[config.mk]
export PLATFORM = asap7
export DESIGN_NAME = apb_arbiter
export DESIGN_NICKNAME = d
export VERILOG_FILES = /design/src/rtl/apb_arbiter.sv
export SDC_FILE = /design/constraint.sdc
export NUM_CORES = 1
export LEC_CHECK = 0
export ABC_AREA = 1
export BUFFER_PORTS_ARGS = -buffer_cell BUFx2_ASAP7_75t_R
export CAP_MARGIN = 30
export CORE_MARGIN = 0.5
export CORE_UTILIZATION = 47
export CORNER = BC
export DETAILED_ROUTE_END_ITERATION = 7
export PLACE_DENSITY = 0.82
export SYNTH_ARGS = -nofsm -noshare
export SYNTH_HDL_FRONTEND = slang
export SYNTH_SLANG_ARGS = --single-unit
[constraint.sdc]
# times in ps, capacitances in fF
create_clock -name pclk -period 180 [get_ports pclk]
set_input_delay 9 -clock pclk [delete_from_list [all_inputs] [get_ports pclk]]
set_output_delay 9 -clock pclk [all_outputs]
set_load 1 [all_outputs]
[src/rtl/apb_arbiter.sv]
// apb_arbiter
//   Round-robin arbiter that multiplexes NREQ upstream requesters onto the
//   single write/read master ports of an apb_converter. One transfer is in
//   flight at a time. A transfer goes IDLE -> XFER -> ACK -> HOLD -> IDLE, so
//   back-to-back transfers are at least four cycles apart. A transfer that
//   gets no downstream ack within TMO cycles is completed with up_err set.
//
// Ports
//   pclk, preset          : clock and synchronous active-high reset
//   up_wr_req/addr/data   : per-requester write request (level, held to ack)
//   up_rd_req/addr        : per-requester read request (level, held to ack)
//   up_wr_ack, up_rd_ack  : one-cycle completion pulse to the granted requester
//   up_rd_data            : shared read data, valid with an up_rd_ack bit
//   up_err                : timeout flag, valid with the ack pulse
//   grant                 : one-hot current owner, zero when not transferring
//   write_req/addr/data   : converter write master request
//   write_ack             : converter write completion
//   read_req/addr         : converter read master request
//   read_data, read_ack   : converter read completion and data
module apb_arbiter #(
  parameter int NREQ = 4,
  parameter int AW   = 8,
  parameter int DW   = 8,
  parameter int TMO  = 16
) (
  input  logic               pclk,
  input  logic               preset,
  input  logic [NREQ-1:0]    up_wr_req,
  input  logic [NREQ*AW-1:0] up_wr_addr,
  input  logic [NREQ*DW-1:0] up_wr_data,
  input  logic [NREQ-1:0]    up_rd_req,
  input  logic [NREQ*AW-1:0] up_rd_addr,
  output logic [NREQ-1:0]    up_wr_ack,
  output logic [NREQ-1:0]    up_rd_ack,
  output logic [DW-1:0]      up_rd_data,
  output logic               up_err,
  output logic [NREQ-1:0]    grant,
  output logic               write_req,
  output logic [AW-1:0]      write_addr,
  output logic [DW-1:0]      write_data,
  input  logic               write_ack,
  output logic               read_req,
  output logic [AW-1:0]      read_addr,
  input  logic [DW-1:0]      read_data,
  input  logic               read_ack
);

  localparam int         PW       = (NREQ > 1) ? $clog2(NREQ) : 1;
  localparam logic [7:0] TMO_LAST = 8'(TMO - 1);

  typedef enum logic [1:0] {IDLE, XFER, ACK, HOLD} state_t;

  state_t          state_q, state_d;
  logic [PW-1:0]   ptr_q, ptr_d;
  logic [7:0]      timer_q, timer_d;
  logic [NREQ-1:0] grant_q, grant_d;
  logic            op_wr_q, op_wr_d;
  logic [AW-1:0]   addr_q, addr_d;
  logic [DW-1:0]   data_q, data_d;
  logic [DW-1:0]   rd_data_q, rd_data_d;
  logic            err_q, err_d;

  logic [NREQ-1:0] any_req;
  logic            hi_found, lo_found;
  logic [PW-1:0]   hi_idx, lo_idx;
  logic            win_found;
  logic [PW-1:0]   win_idx;
  logic [NREQ-1:0] win_onehot;
  logic            win_wr;
  logic [AW-1:0]   win_addr;
  logic [DW-1:0]   win_data;

  assign any_req = up_wr_req | up_rd_req;

  // Round-robin pick: the lowest requesting index at or above ptr wins; if
  // there is none, the search wraps and the lowest requesting index wins.
  // Scanning downward lets the last hit in each pass be the lowest index.
  always_comb begin
    hi_found = 1'b0;
    hi_idx   = '0;
    lo_found = 1'b0;
    lo_idx   = '0;
    for (int i = NREQ - 1; i >= 0; i--) begin
      if (any_req[i]) begin
        lo_found = 1'b1;
        lo_idx   = PW'(i);
        if (PW'(i) >= ptr_q) begin
          hi_found = 1'b1;
          hi_idx   = PW'(i);
        end
      end
    end
    win_found = lo_found;
    win_idx   = hi_found ? hi_idx : lo_idx;
  end

  // Winner's operation and operands; a pending write beats a pending read
  // from the same requester, the read stays pending for a later grant.
  always_comb begin
    win_onehot = '0;
    win_wr     = 1'b0;
    win_addr   = '0;
    win_data   = '0;
    for (int i = 0; i < NREQ; i++) begin
      if (win_idx == PW'(i)) begin
        win_onehot[i] = 1'b1;
        win_wr        = up_wr_req[i];
        win_addr      = up_wr_req[i] ? up_wr_addr[i*AW +: AW] : up_rd_addr[i*AW +: AW];
        win_data      = up_wr_req[i] ? up_wr_data[i*DW +: DW] : '0;
      end
    end
  end

  always_comb begin
    state_d   = state_q;
    ptr_d     = ptr_q;
    timer_d   = timer_q;
    grant_d   = grant_q;
    op_wr_d   = op_wr_q;
    addr_d    = addr_q;
    data_d    = data_q;
    rd_data_d = rd_data_q;
    err_d     = err_q;
    case (state_q)
      IDLE: begin
        if (win_found) begin
          state_d   = XFER;
          grant_d   = win_onehot;
          op_wr_d   = win_wr;
          addr_d    = win_addr;
          data_d    = win_data;
          ptr_d     = (win_idx == PW'(NREQ - 1)) ? '0 : win_idx + 1'b1;
          timer_d   = '0;
          err_d     = 1'b0;
          rd_data_d = '0;
        end
      end
      XFER: begin
        // Only the ack matching the issued operation ends the transfer;
        // a real ack on the last allowed cycle still beats the timeout.
        if (op_wr_q ? write_ack : read_ack) begin
          state_d   = ACK;
          rd_data_d = op_wr_q ? '0 : read_data;
          err_d     = 1'b0;
          timer_d   = '0;
        end else if (timer_q == TMO_LAST) begin
          state_d   = ACK;
          rd_data_d = '0;
          err_d     = 1'b1;
          timer_d   = '0;
        end else begin
          timer_d = timer_q + 8'd1;
        end
      end
      ACK: begin
        state_d = HOLD;
        grant_d = '0;
      end
      HOLD: begin
        state_d = IDLE;
      end
      default: begin
        state_d = IDLE;
      end
    endcase
  end

  // Reset clears the latched operands too, so every output reads zero after
  // a reset edge and an in-flight transfer is simply abandoned.
  always_ff @(posedge pclk) begin
    if (preset) begin
      state_q   <= IDLE;
      ptr_q     <= '0;
      timer_q   <= '0;
      grant_q   <= '0;
      op_wr_q   <= 1'b0;
      addr_q    <= '0;
      data_q    <= '0;
      rd_data_q <= '0;
      err_q     <= 1'b0;
    end else begin
      state_q   <= state_d;
      ptr_q     <= ptr_d;
      timer_q   <= timer_d;
      grant_q   <= grant_d;
      op_wr_q   <= op_wr_d;
      addr_q    <= addr_d;
      data_q    <= data_d;
      rd_data_q <= rd_data_d;
      err_q     <= err_d;
    end
  end

  // All outputs are decoded from registered state only, so upstream
  // changes during a transfer never reach the converter ports.
  assign write_req  = (state_q == XFER) && op_wr_q;
  assign read_req   = (state_q == XFER) && !op_wr_q;
  assign write_addr = op_wr_q ? addr_q : '0;
  assign write_data = op_wr_q ? data_q : '0;
  assign read_addr  = op_wr_q ? '0 : addr_q;
  assign grant      = grant_q;
  assign up_wr_ack  = ((state_q == ACK) && op_wr_q) ? grant_q : '0;
  assign up_rd_ack  = ((state_q == ACK) && !op_wr_q) ? grant_q : '0;
  assign up_err     = (state_q == ACK) && err_q;
  assign up_rd_data = ((state_q == ACK) && !op_wr_q) ? rd_data_q : '0;

endmodule

# Yosys cells after proc, flatten, opt, wreduce, memory -nomap -nowiden
# Cells that the tools add are included.
# totals
inputBits,116
ff_bits,42
word_cells,110
# classes
eq_ne,9
order_cmp,3
n_addsub,2
bitwise_logic,1
n_reduce_logical,15
muxes,71
# ops
op,count
two-way mux 8 bit,26
one-hot mux 8 bit (2 select lines),2
two-way mux 2 bit,15
two-way mux 1 bit,22
two-way mux 4 bit,3
adder 8 x 1 -> 8 bit (second input constant),1
== test 2 bit (second input constant),4
== test 8 x 4 -> 1 bit (second input constant),1
one-hot mux 2 bit (4 select lines),1
one-hot mux 4 bit (2 select lines),1
AND reduction 2 bit,4
logical AND 1 bit,5
== test 2 x 1 -> 1 bit (second input constant),2
greater-or-equal comparator 1 x 2 -> 1 bit (first input constant),2
zero test 2 bit,2
OR 4 bit,1
nonzero test 2 bit,2
inequality test 3 bit (second input constant),1
AND reduction 3 bit,1
adder 2 x 1 -> 2 bit (second input constant),1
greater-or-equal comparator 2 bit (first input constant),1
inequality test 2 bit (second input constant),1
one-hot mux 1 bit (2 select lines),1
zero test 1 bit,1

# Longest topological paths before layout
# Gate-level depths: netlist of run 1.
# logic_depth
word_depth,14
mapped_depth,12

# Worst setup path after synthesis of run 1
# No wires, ideal clock.
# synth_path
path_type,register to register
from,reg ptr_q[0]
to,reg data_q[1]
setup_time_ps,15.4
stages_incl_launch_ff,10
n_path_buf,1
required_ps,164.6
period_less_slack_ps,208.8
slack_ps,-28.8
arrival_time_ps,193.4
path_cell_list,DFFHQNx1 NOR2x1 INVx1 AOI21x1 AOI21x1 OAI21x1 BUFx12f NOR3x1 NOR2x1 AOI21x1
# synth_between
elab_chain_len,13
word_cells_on_any_way,24
classes_between,3 x order compare; 3 x eq/ne; 17 x mux; 1 x reduce/logical
# synth_rtl
item,line,text
start: declaration,54,"logic [PW-1:0] ptr_q, ptr_d;"
start signal: assignment,183,ptr_q <= ptr_d;
greater-or-equal comparator 2 bit,87,if (PW'(i) >= ptr_q) begin
two-way mux 2 bit / two-way mux 1 bit (equally long branches),87,
two-way mux 2 bit / two-way mux 1 bit (equally long branches),84,if (any_req[i]) begin
two-way mux 2 bit / two-way mux 1 bit (equally long branches),87,
two-way mux 2 bit / two-way mux 1 bit (equally long branches),84,
two-way mux 2 bit / two-way mux 1 bit (equally long branches),87,
two-way mux 2 bit / two-way mux 1 bit (equally long branches),84,
two-way mux 2 bit (*),94,win_idx = hi_found ? hi_idx : lo_idx;
zero test 2 bit,105,if (win_idx == PW'(i)) begin
two-way mux 8 bit (3 in series),105,
two-way mux 8 bit (*),105,
end signal: assignment,188,data_q <= data_d;
end: declaration,59,"logic [DW-1:0] data_q, data_d;"
# Every way passes the cells marked *; elsewhere a longest branch is shown, timed or not.
# A chain may end at the register's enable or synchronous reset.

# Worst setup path in the final report of run 1
# layout_path
from,reg ptr_q[1]
to,reg ptr_q[1]
# layout_between
elab_chain_len,10
word_cells_on_any_way,19
classes_between,1 x add/sub; 3 x order compare; 1 x eq/ne; 14 x mux
# layout_rtl
item,line,text
greater-or-equal comparator 2 bit,87,
two-way mux 2 bit / two-way mux 1 bit (equally long branches),87,
two-way mux 2 bit / two-way mux 1 bit (equally long branches),84,
two-way mux 2 bit / two-way mux 1 bit (equally long branches),87,
two-way mux 2 bit / two-way mux 1 bit (equally long branches),84,
two-way mux 2 bit / two-way mux 1 bit (equally long branches),87,
two-way mux 2 bit / two-way mux 1 bit (equally long branches),84,
two-way mux 2 bit (*),94,
adder 2 x 1 -> 2 bit / == test 2 bit (equally long branches),132,ptr_d = (win_idx == PW'(NREQ - 1)) ? '0 : win_idx + 1'b1;
two-way mux 2 bit (*),132,
# Marked as above.

==> impl_metrics.yaml, run 1 <==
clock_network:
  max-clock-path-buffers: 2
  cts.sinks: 42
  cts_tree: "done"
  cts.reportedPaths.clkPinSlew_ps: 18
  clk_latency_ps: 42
  cts_made_buffers: 5
  cts_root_buf: "BUFx4"
  htreeDepth: 2
run_status:
  violations: "setup timing"
  status: "finished with violations"
worst_setup_path:
  critPathBufInv: 2
  slowest_stage: "DFFHQNx1"
  worstSetupStartpointType: "register"
  rr_endpoint: "ptr_q[1]"
  critical-path-max-stage-delay_ps: 46
  crit_path_end_kind: "register"
  crit_type: "register to register"
  cp.required_ps: 223
  r2r-start: "ptr_q[1]"
  crit_fanout: 5
  crit_chain: "BUFx3 -> NAND2x2 -> NOR2x2 -> AOI21x1 -> NOR2x2 -> NAND2x2 -> BUFx6f -> AND3x1 -> NOR2x1"
  cpLargestDelayFamily: "simple AND/OR/NAND/NOR gates"
  critical_path_arrival_ps: 245
  r2r_setup_slack_ps: -22
  reg2regPathDepth: 9
synthesis:
  synth_ff_type: "DFFHQNx1"
  synth_area_um2: 56.59
  ys_ff_latch: 42
  yosysTopAreaCellShare_pct: 21.64
  synth_area_leaders: "DFFHQNx1 (22%), NOR2x1 (15%), AOI21x1 (14%)"
  synth-adder-area-share_pct: 0
  ys_types: 28
  synth_top_area_cell: "DFFHQNx1"
  synth.net_count: 610
  synth_xor_area_share_pct: 1.417
  avgSynthCellArea_um2: 0.1145
  yosysSeqAreaShare_pct: 21.64
  ys_async_sr_fraction_pct: 0
  syn_inst: 494
  synth_compound_area_share_pct: 25.53
  synth_comb_area_leader: "simple AND/OR/NAND/NOR gates"
  yosys_warnings: 1
  synth-simple-area-share_pct: 43.16
routing:
  drt_iter0_drc: 37
  drcViolationCount: 0
  vias_per_cell: 6.116
  wl_m2_um: 506
  wl_per_cell_um: 1.693
  vias: 5101
  wl_um: 1412
  dr_wl_m4_um: 110
  m3_length_um: 750
  ant_nets: 0
  first_pass_iters: 2
placement:
  dpl_cell_area_um2: 72.80
  place_ws_ps: -24.47
  gp_congestion: 0.5401
  detailed_place_hpwl_um: 1079
  port_buffers: 162
  dp.cells: 754
power_and_ir_drop:
  power_frac_comb_pct: 55.7
  vdd_drop_max_uv: 8837
  internal-power_mw: 0.8748
  power.density_mw_per_mm2: 18120
  power_leakage_nw: 52.11
  p_clk_share_pct: 13.6
  power_frac_seq_pct: 30.7
  netSwitchingPower_mw: 0.6031
  switching_share_pct: 40.80
global_routing:
  grt_max_degree: 31
  grt_pass1_vias: 5206
  grt_overflow: 0
  grt_pass1_wl_um: 2323
  grt_use_total_pct: 12.01
sta:
  fin_skew_ps: 1.869
  slew-limit-headroom_pct: 77.31
  grt_setup_unrepaired: "true"
  worst_pin_slew_ps: 72.61
  layout_setup_ws_ps: -22.32
  setup_viol: 36
  maxSlewViolCount: 0
  post-route-period-util_pct: 112.4
  hold_viol: 0
  fin_setup_tns_ps: -416.2
  fmax_ghz: 4.943
  min_period_ps: 202.3
layout:
  fin_cells: 834
  fin_nets: 869
  syn_to_final_growth_pct: 44.16
  n_antenna_cell: 0
  final_layout_size_suffix_gt1_share_pct: 54.24
  fin_area_um2: 81.58
hold_path:
  holdCritStartpoint: "up_rd_addr[25]"
  min_to: "addr_q[1]"
  hold_depth: 5
  hold_path.class: "input port to register"
flow_run:
  drv_cap: 0
floorplanning:
  io_pins: 163
  fp.dieH_um: 11.97
  initial_core_util_pct: 48.03
  die_area_um2: 143.3
  std_cell_rows: 40
  die_w_um: 11.97
  core_area_um2: 117.8
==> registers in the layout, indices dropped and copies added (netlist names) <==
name,count
addr_q,8
data_q,8
rd_data_q,8
timer_q,8
grant,4
ptr_q,2
state_q,2
err_q,1
op_wr_q,1
==> synth_stat cells (3+ instances only) <==
cell and n:
AND2x2 55, NOR2x1 98, OA21x2 11, NOR2x2 7, XOR2x2 4, AND3x1 12, BUFx2 18, BUFx6f 4
INVx1 36, NOR3x1 15, AOI21x1 67, NAND3x1 21, BUFx3 3, OAI21x1 11, INVx2 4, NAND2x1 28
AO21x1 44, DFFHQNx1 42, NAND2x2 3
==> stage by stage <==
stage / util (%) / total power, mW / hold slack [ps]
after CTS: 67.60 / 1.439 / 0.1567
after global routing: 69.25 / 1.524 / 0.2366
after floorplan: - / 0.9793 / 13.55
after global placement: 61.79 / 1.169 / 26.57
after detailed placement: 61.79 / 1.179 / 26.87
final: 69.25 / 1.478 / 0.8446
==> power by group through the flow <==
| stage | combinational [mW] | sequential, mW | clock, mW |
|---|---|---|---|
| 2_1_floorplan | 0.519 | 0.460 | 0 |
| 3_3_place_gp | 0.705 | 0.465 | 0 |
| 4_1_cts | 0.785 | 0.451 | 0.203 |
| 3_5_place_dp | 0.713 | 0.466 | 0 |
| 6_report | 0.824 | 0.454 | 0.200 |
| 5_1_grt | 0.856 | 0.456 | 0.212 |
==> logic make-up after synthesis <==
| kind of cell | Yosys count |
|---|---|
| and+or+nand+nor | 242 |
| AOI/OAI and AO/OA | 136 |
| buffers and inverters | 69 |
| DFF | 42 |
| xor gates and xnor gates | 5 |
==> worst min-delay path, cell delays in order <==
cell,delay [ps]
BUFx2,11
AOI21x1,8
NOR2x1,9
NOR3x1,11
AOI21x1,7
==> layout by cell type (no fill, tap or decap), types with 2 or more instances in the layout <==
| cell type | synthesis | final |
|---|---|---|
| NAND3x1 | 21 | 20 |
| NOR2x1 | 98 | 77 |
| AND2x2 | 55 | 55 |
| BUFx3 | 3 | 52 |
| BUFx2 | 18 | 207 |
| AND4x1 | 2 | 2 |
| NAND2x2 | 3 | 6 |
| BUFx4 | 0 | 5 |
| OA211x2 | 2 | 2 |
| INVx3 | 0 | 3 |
| OAI21x1 | 11 | 11 |
| NOR2x2 | 7 | 29 |
| AO21x1 | 44 | 44 |
| XOR2x2 | 4 | 4 |
| BUFx6f | 4 | 19 |
| INVx2 | 4 | 7 |
| AND3x1 | 12 | 12 |
| NOR3x1 | 15 | 15 |
| NAND2x1 | 28 | 25 |
| INVx1 | 36 | 30 |
| AOI21x1 | 67 | 67 |
| DFFHQNx2 | 0 | 2 |
| DFFHQNx1 | 42 | 40 |
| BUFx4f | 1 | 2 |
| OA21x2 | 11 | 11 |
==> cell type report <==
class / instances / area [um2]
Multi-Input combinational cell: 384 / 41.35
Fill cell: 591 / 36.23
Timing Repair Buffer: 279 / 22.76
Sequential cell: 42 / 12.28
Tap cell: 80 / 2.333
Inverter: 41 / 2.129
Clock buffer: 7 / 0.6561
Clock inverter: 1 / 0.07290
==> worst max-delay path by stage <==
stage / endpoint / cells past startpoint / from
global placement: data_q[3] / 10 / ptr_q[1]
floorplan: data_q[1] / 10 / ptr_q[1]
finish: ptr_q[1] / 9 / ptr_q[1]
global route: data_q[3] / 10 / ptr_q[1]
CTS: data_q[3] / 10 / ptr_q[1]
detailed placement: data_q[3] / 10 / ptr_q[1]
==> timing repair <==
action,CTS,global route
setup endpoints to repair,59,59
pin swaps,27,13
gates cloned,3,2
resized for setup,40,32
hold endpoints to repair,26,0
setup buffers,8,5
hold buffers,55,0
==> per-layer routing <==
metal  track usage (%)  up-vias  part of all wire [%]
M7                   0        -                     0
M6                   0        0                     0
M5               2.653        0                   3.1
M4               3.527       76                   7.8
M3               26.75      281                    53
M2               24.80     2621                    36
M1                   -     2123                     -
(Power assumes the default switching activity.)
==> inputs of run 2 (changes only) <==
--- a/config.mk
+++ b/config.mk
@@ -9,10 +9,10 @@
 export BUFFER_PORTS_ARGS = -buffer_cell BUFx2_ASAP7_75t_R
 export CAP_MARGIN = 30
 export CORE_MARGIN = 0.5
-export CORE_UTILIZATION = 47
+export CORE_UTILIZATION = 56
 export CORNER = BC
 export DETAILED_ROUTE_END_ITERATION = 7
-export PLACE_DENSITY = 0.82
+export PLACE_DENSITY = 0.91
 export SYNTH_ARGS = -nofsm -noshare
 export SYNTH_HDL_FRONTEND = slang
 export SYNTH_SLANG_ARGS = --single-unit
==> constraint.sdc (replaced) <==
# times in ps, capacitances in fF
create_clock -name pclk -period 240 [get_ports pclk]
set_input_delay 12 -clock pclk [delete_from_list [all_inputs] [get_ports pclk]]
set_output_delay 12 -clock pclk [all_outputs]
set_load 1 [all_outputs]
==> impl_metrics.yaml, run 2 (synthesis results as in run 1) <==
clock_network:
  cts_root_buf: "BUFx2"
  htreeDepth: 2
  cts_tree: "done"
  cts.reportedPaths.clkPinSlew_ps: 29
  clk_latency_ps: 40
  max-clock-path-buffers: 2
  cts_made_buffers: 5
  cts_setup_buffers: 0
  cts.sinks: 42
run_status:
  status: "complete, no violations"
layout:
  final_common_cell: "BUFx2"
  final_cell_mix: "BUFx2 (206), NOR2x1 (98), AOI21x1 (67)"
  n_antenna_cell: 0
  syn_to_final_growth_pct: 27.70
  final_layout_size_suffix_gt1_share_pct: 44.88
  fin_area_um2: 72.26
  fin_nets: 799
  fin_cells: 758
routing:
  wl_um: 1240
  first_pass_iters: 2
  vias: 4703
  drt_iter0_drc: 30
  vias_per_cell: 6.204
  drcViolationCount: 0
  wl_m2_um: 438
  m3_length_um: 612
  dr_wl_m4_um: 139
  wl_per_cell_um: 1.636
  ant_nets: 0
worst_setup_path:
  cp.required_ps: 228
  critical_path_arrival_ps: 214
  reg2regPathDepth: 8
  crit_chain: "BUFx6f -> INVx1 -> AND3x1 -> BUFx2"
  slowest_stage: "INVx1"
  rr_endpoint: "data_q[0]"
  crit_fanout: 21
  crit_type: "register to primary output"
  r2r_setup_slack_ps: 15
  crit_path_end_kind: "primary output"
  crit_end: "write_req"
  crit_start: "op_wr_q"
  critical-path-max-stage-delay_ps: 50
  r2r-start: "ptr_q[1]"
  worstSetupStartpointType: "register"
floorplanning:
  io_pins: 163
  die_w_um: 11.05
  fp.dieH_um: 11.05
  initial_core_util_pct: 56.70
  die_area_um2: 122.1
  std_cell_rows: 37
  core_area_um2: 99.80
sta:
  fmax_ghz: 4.423
  fin_setup_tns_ps: 0
  fin_skew_ps: 4.153
  setup_viol: 0
  min_period_ps: 226.1
  maxSlewViolCount: 0
  slew-limit-headroom_pct: 65.63
  grt_setup_unrepaired: "false"
  worst_pin_slew_ps: 110.0
  post-route-period-util_pct: 94.21
  hold_viol: 0
global_routing:
  grt_overflow: 0
  grt_pass1_vias: 4694
  grt_pass1_wl_um: 2050
  grt_use_total_pct: 12.59
  grt_max_degree: 31
hold_path:
  hold_path.class: "input port to register"
placement:
  gp_congestion: 0.5460
  detailed_place_hpwl_um: 1005
  dpl_cell_area_um2: 68.92
  dp.cells: 713
  port_buffers: 162
power_and_ir_drop:
  finalPower_mw: 0.9532
  power_leakage_nw: 42.85
  vdd_drop_max_uv: 5092
  power.density_mw_per_mm2: 13190
flow_run:
  drv_cap: 0
[run 2: cell types whose count changed in the layout (fill, tap and decap cells not counted), sizes merged]
cell,delta
BUF,-69
NOR2,-1
[run 2: worst min-delay path by stage]
stage	start	endpoint	slack [ps]	cells past startpoint
after floorplan	up_wr_data[17]	data_q[1]	17	2
after CTS	up_rd_addr[22]	addr_q[6]	0.6	4
after global placement	up_wr_data[16]	data_q[0]	30	3
after detailed placement	up_wr_data[16]	data_q[0]	30	3
final	up_rd_addr[29]	addr_q[5]	0.9	4
after global routing	up_rd_addr[22]	addr_q[6]	0.2	4
[run 2: routing by layer]
metal	up-vias	GRT usage [%]	part of all wire, %
M1	1983	-	-
M2	2328	26.68	35
M3	313	26.65	49
M4	79	4.544	11
M5	0	3.098	4.0
M6	0	0	0
M7	-	0	0
[run 2: through the flow]
| stage | hold WS, ps | utilization, % | setup WS [ps] |
|---|---|---|---|
| final | 0.9059 | 72.40 | 13.91 |
| after global routing | 0.1927 | 72.40 | 6.030 |
| after CTS | 0.5934 | 72.34 | 8.928 |
| after detailed placement | 30.35 | 69.06 | 19.99 |
| after global placement | 30.32 | 69.06 | 25.79 |
| after floorplan | 16.55 | - | 31.25 |
[run 2: what timing repair did]
item / in CTS / in global routing
hold buffers: 37 / 0
resized for setup: 0 / 1
setup endpoints to repair: 0 / 12
hold endpoints to repair: 21 / 0
[run 2: power breakdown]
group	switching, mW	total, mW	internal (mW)	leakage [nW]
sequential	0.0322	0.340	0.308	6.83
clock	0.0864	0.128	0.0412	0.353
combinational	0.289	0.485	0.196	35.7
[run 2: layout make-up]
type / count / area [um2]
Clock buffer: 7 / 0.5103
Clock inverter: 1 / 0.07290
Sequential cell: 42 / 12.25
Fill cell: 490 / 27.54
Timing Repair Buffer: 210 / 15.59
Tap cell: 74 / 2.158
Inverter: 41 / 1.954
Multi-Input combinational cell: 383 / 39.73
[run 2: critical path: cells and delay by family, from the launching register on]
kind                   cells  cell delay [ps]
buffers and inverters      3               91
DFF                        1               49
and+or+nand+nor            1               30
==> inputs of run 3 (changes only) <==
--- a/config.mk
+++ b/config.mk
@@ -8,11 +8,14 @@
 export ABC_AREA = 1
 export BUFFER_PORTS_ARGS = -buffer_cell BUFx2_ASAP7_75t_R
 export CAP_MARGIN = 30
+export CELL_PAD_IN_SITES_DETAIL_PLACEMENT = 1
+export CELL_PAD_IN_SITES_GLOBAL_PLACEMENT = 1
 export CORE_MARGIN = 0.5
-export CORE_UTILIZATION = 56
+export CORE_UTILIZATION = 41
 export CORNER = BC
 export DETAILED_ROUTE_END_ITERATION = 7
-export PLACE_DENSITY = 0.91
+export GPL_ROUTABILITY_DRIVEN = 0
+export PLACE_DENSITY = 0.9
 export SYNTH_ARGS = -nofsm -noshare
 export SYNTH_HDL_FRONTEND = slang
 export SYNTH_SLANG_ARGS = --single-unit
==> impl_metrics.yaml, run 3 (synthesis results as in run 1) <==
floorplanning:
  fp.dieH_um: 12.75
  core_area_um2: 135.4
  initial_core_util_pct: 41.79
  io_pins: 163
  die_w_um: 12.75
  die_area_um2: 162.5
  std_cell_rows: 43
sta:
  hold_viol: 0
  grt_setup_unrepaired: "false"
  hold_slack_ps: 0.4887
  post-route-period-util_pct: 96.16
  fin_skew_ps: 2.392
  setup_viol: 0
  slew-limit-headroom_pct: 63.59
  worst_pin_slew_ps: 116.5
  fmax_ghz: 4.333
  maxSlewViolCount: 0
  min_period_ps: 230.8
  fin_setup_tns_ps: 0
layout:
  final_cell_mix: "BUFx2 (208), NOR2x1 (98), AOI21x1 (67)"
  multi_input_area_um2: 39.73
  syn_to_final_growth_pct: 29.73
  fillers: 1074
  fin_nets: 807
  n_antenna_cell: 0
  final_common_cell: "BUFx2"
  final_layout_size_suffix_gt1_share_pct: 45.52
  fin_cells: 778
  seqCellArea_um2: 12.25
clock_network:
  cts_made_buffers: 5
  cts_root_buf: "BUFx4"
  cts.sinks: 42
  cts.reportedPaths.clkPinSlew_ps: 19
  cts_setup_buffers: 0
  htreeDepth: 2
  max-clock-path-buffers: 2
  clk_latency_ps: 43
  cts_tree: "done"
global_routing:
  grt_use_m2_pct: 22.81
  grt_pass1_vias: 5122
  grtUsagem3_pct: 24.27
  grt_use_total_pct: 11.08
  grt_max_degree: 31
  m4_usage_pct: 3.819
  grt_overflow: 0
  busiest_layer: "M3"
  grt_pass1_wl_um: 2372
hold_path:
  hold_path.class: "input port to register"
  hold_depth: 5
  holdCritStartpoint: "up_rd_addr[6]"
power_and_ir_drop:
  power.density_mw_per_mm2: 13480
  power_frac_seq_pct: 34.5
  p_clk_share_pct: 15.4
  internal-power_mw: 0.5723
  power_frac_comb_pct: 50.1
  finalPower_mw: 0.9894
  vdd_drop_max_uv: 4394
  power_leakage_nw: 43.46
  switching_share_pct: 42.15
  netSwitchingPower_mw: 0.4171
worst_setup_path:
  worstSetupStartpointType: "register"
  crit_start: "op_wr_q"
  cpLargestDelayFamily: "buffers and inverters"
  crit_type: "register to primary output"
  critical-path-max-stage-delay_ps: 52
  slowest_stage: "INVx1"
  critical_path_arrival_ps: 219
  crit_path_end_kind: "primary output"
  critPathBufInv: 3
  crit_chain: "BUFx6f -> INVx1 -> AND3x1 -> BUFx2"
  r2r-start: "ptr_q[1]"
  worst-path-stages: 4
  cp.required_ps: 228
  crit_fanout: 21
  reg2regPathDepth: 10
routing:
  vias_per_cell: 6.324
  wl_per_cell_um: 1.873
  drt_iter0_drc: 23
  wl_um: 1457
  drcViolationCount: 0
  vias: 4920
  first_pass_iters: 2
  ant_nets: 0
run_status:
  status: "complete, no violations"
placement:
  port_buffers: 162
  dp.cells: 726
  detailed_place_hpwl_um: 1186
flow_run:
  drv_cap: 0
-- run 3: power groups by stage --
stage / Combinational [mW] / Sequential [mW] / Clock (mW)
2_1_floorplan: 0.385 / 0.344 / 0
3_3_place_gp: 0.467 / 0.350 / 0
3_5_place_dp: 0.476 / 0.351 / 0
4_1_cts: 0.494 / 0.341 / 0.153
5_1_grt: 0.517 / 0.343 / 0.161
6_report: 0.496 / 0.342 / 0.152
-- run 3: stage by stage --
step / util [%] / cell area, um2 / setup WS (ps)
final: 54.21 / 73.41 / 9.225
after global routing: 54.21 / 73.41 / 2.226
after CTS: 54.11 / 73.28 / 2.019
after detailed placement: 51.26 / 69.42 / 15.40
after global placement: 51.26 / 69.42 / 21.85
after floorplan: - / 56.59 / 31.25
-- run 3: metal layers --
| layer | vias to the layer above | wire [um] |
|---|---|---|
| M7 | - | 0 |
| M2 | 2564 | 544 |
| M1 | 1999 | - |
| M4 | 74 | 122 |
| M3 | 283 | 741 |
| M5 | 0 | 48 |
| M6 | 0 | 0 |
-- run 3: final cells by class --
type	instances	area share [%]
flip-flops and latches	42	16.68
clock buffers	7	0.8937
well taps	86	3.416
inverters	41	2.661
clock inverters	1	0.09930
multi-input cells	383	54.12
repair buffers	218	22.13
-- run 3: timing repair --
| action | in CTS | in global routing |
|---|---|---|
| hold buffers | 43 | 1 |
| endpoints found under the hold margin | 24 | 1 |
| gates resized for setup | 0 | 1 |
| setup endpoints to repair | 0 | 12 |
-- run 3: final timing paths --
check / end / slack [ps]
worst max-delay path: write_req / 9
worst min-delay path: addr_q[6] / 0.5
worst max register to register: addr_q[3] / 9
worst min register to register: data_q[0] / 47
-- run 3: tightest hold or removal path, cell delays in order --
cell	delay, ps
BUFx2	11
AOI21x1	9
NOR2x1	8
NOR3x1	9
AOI21x1	7
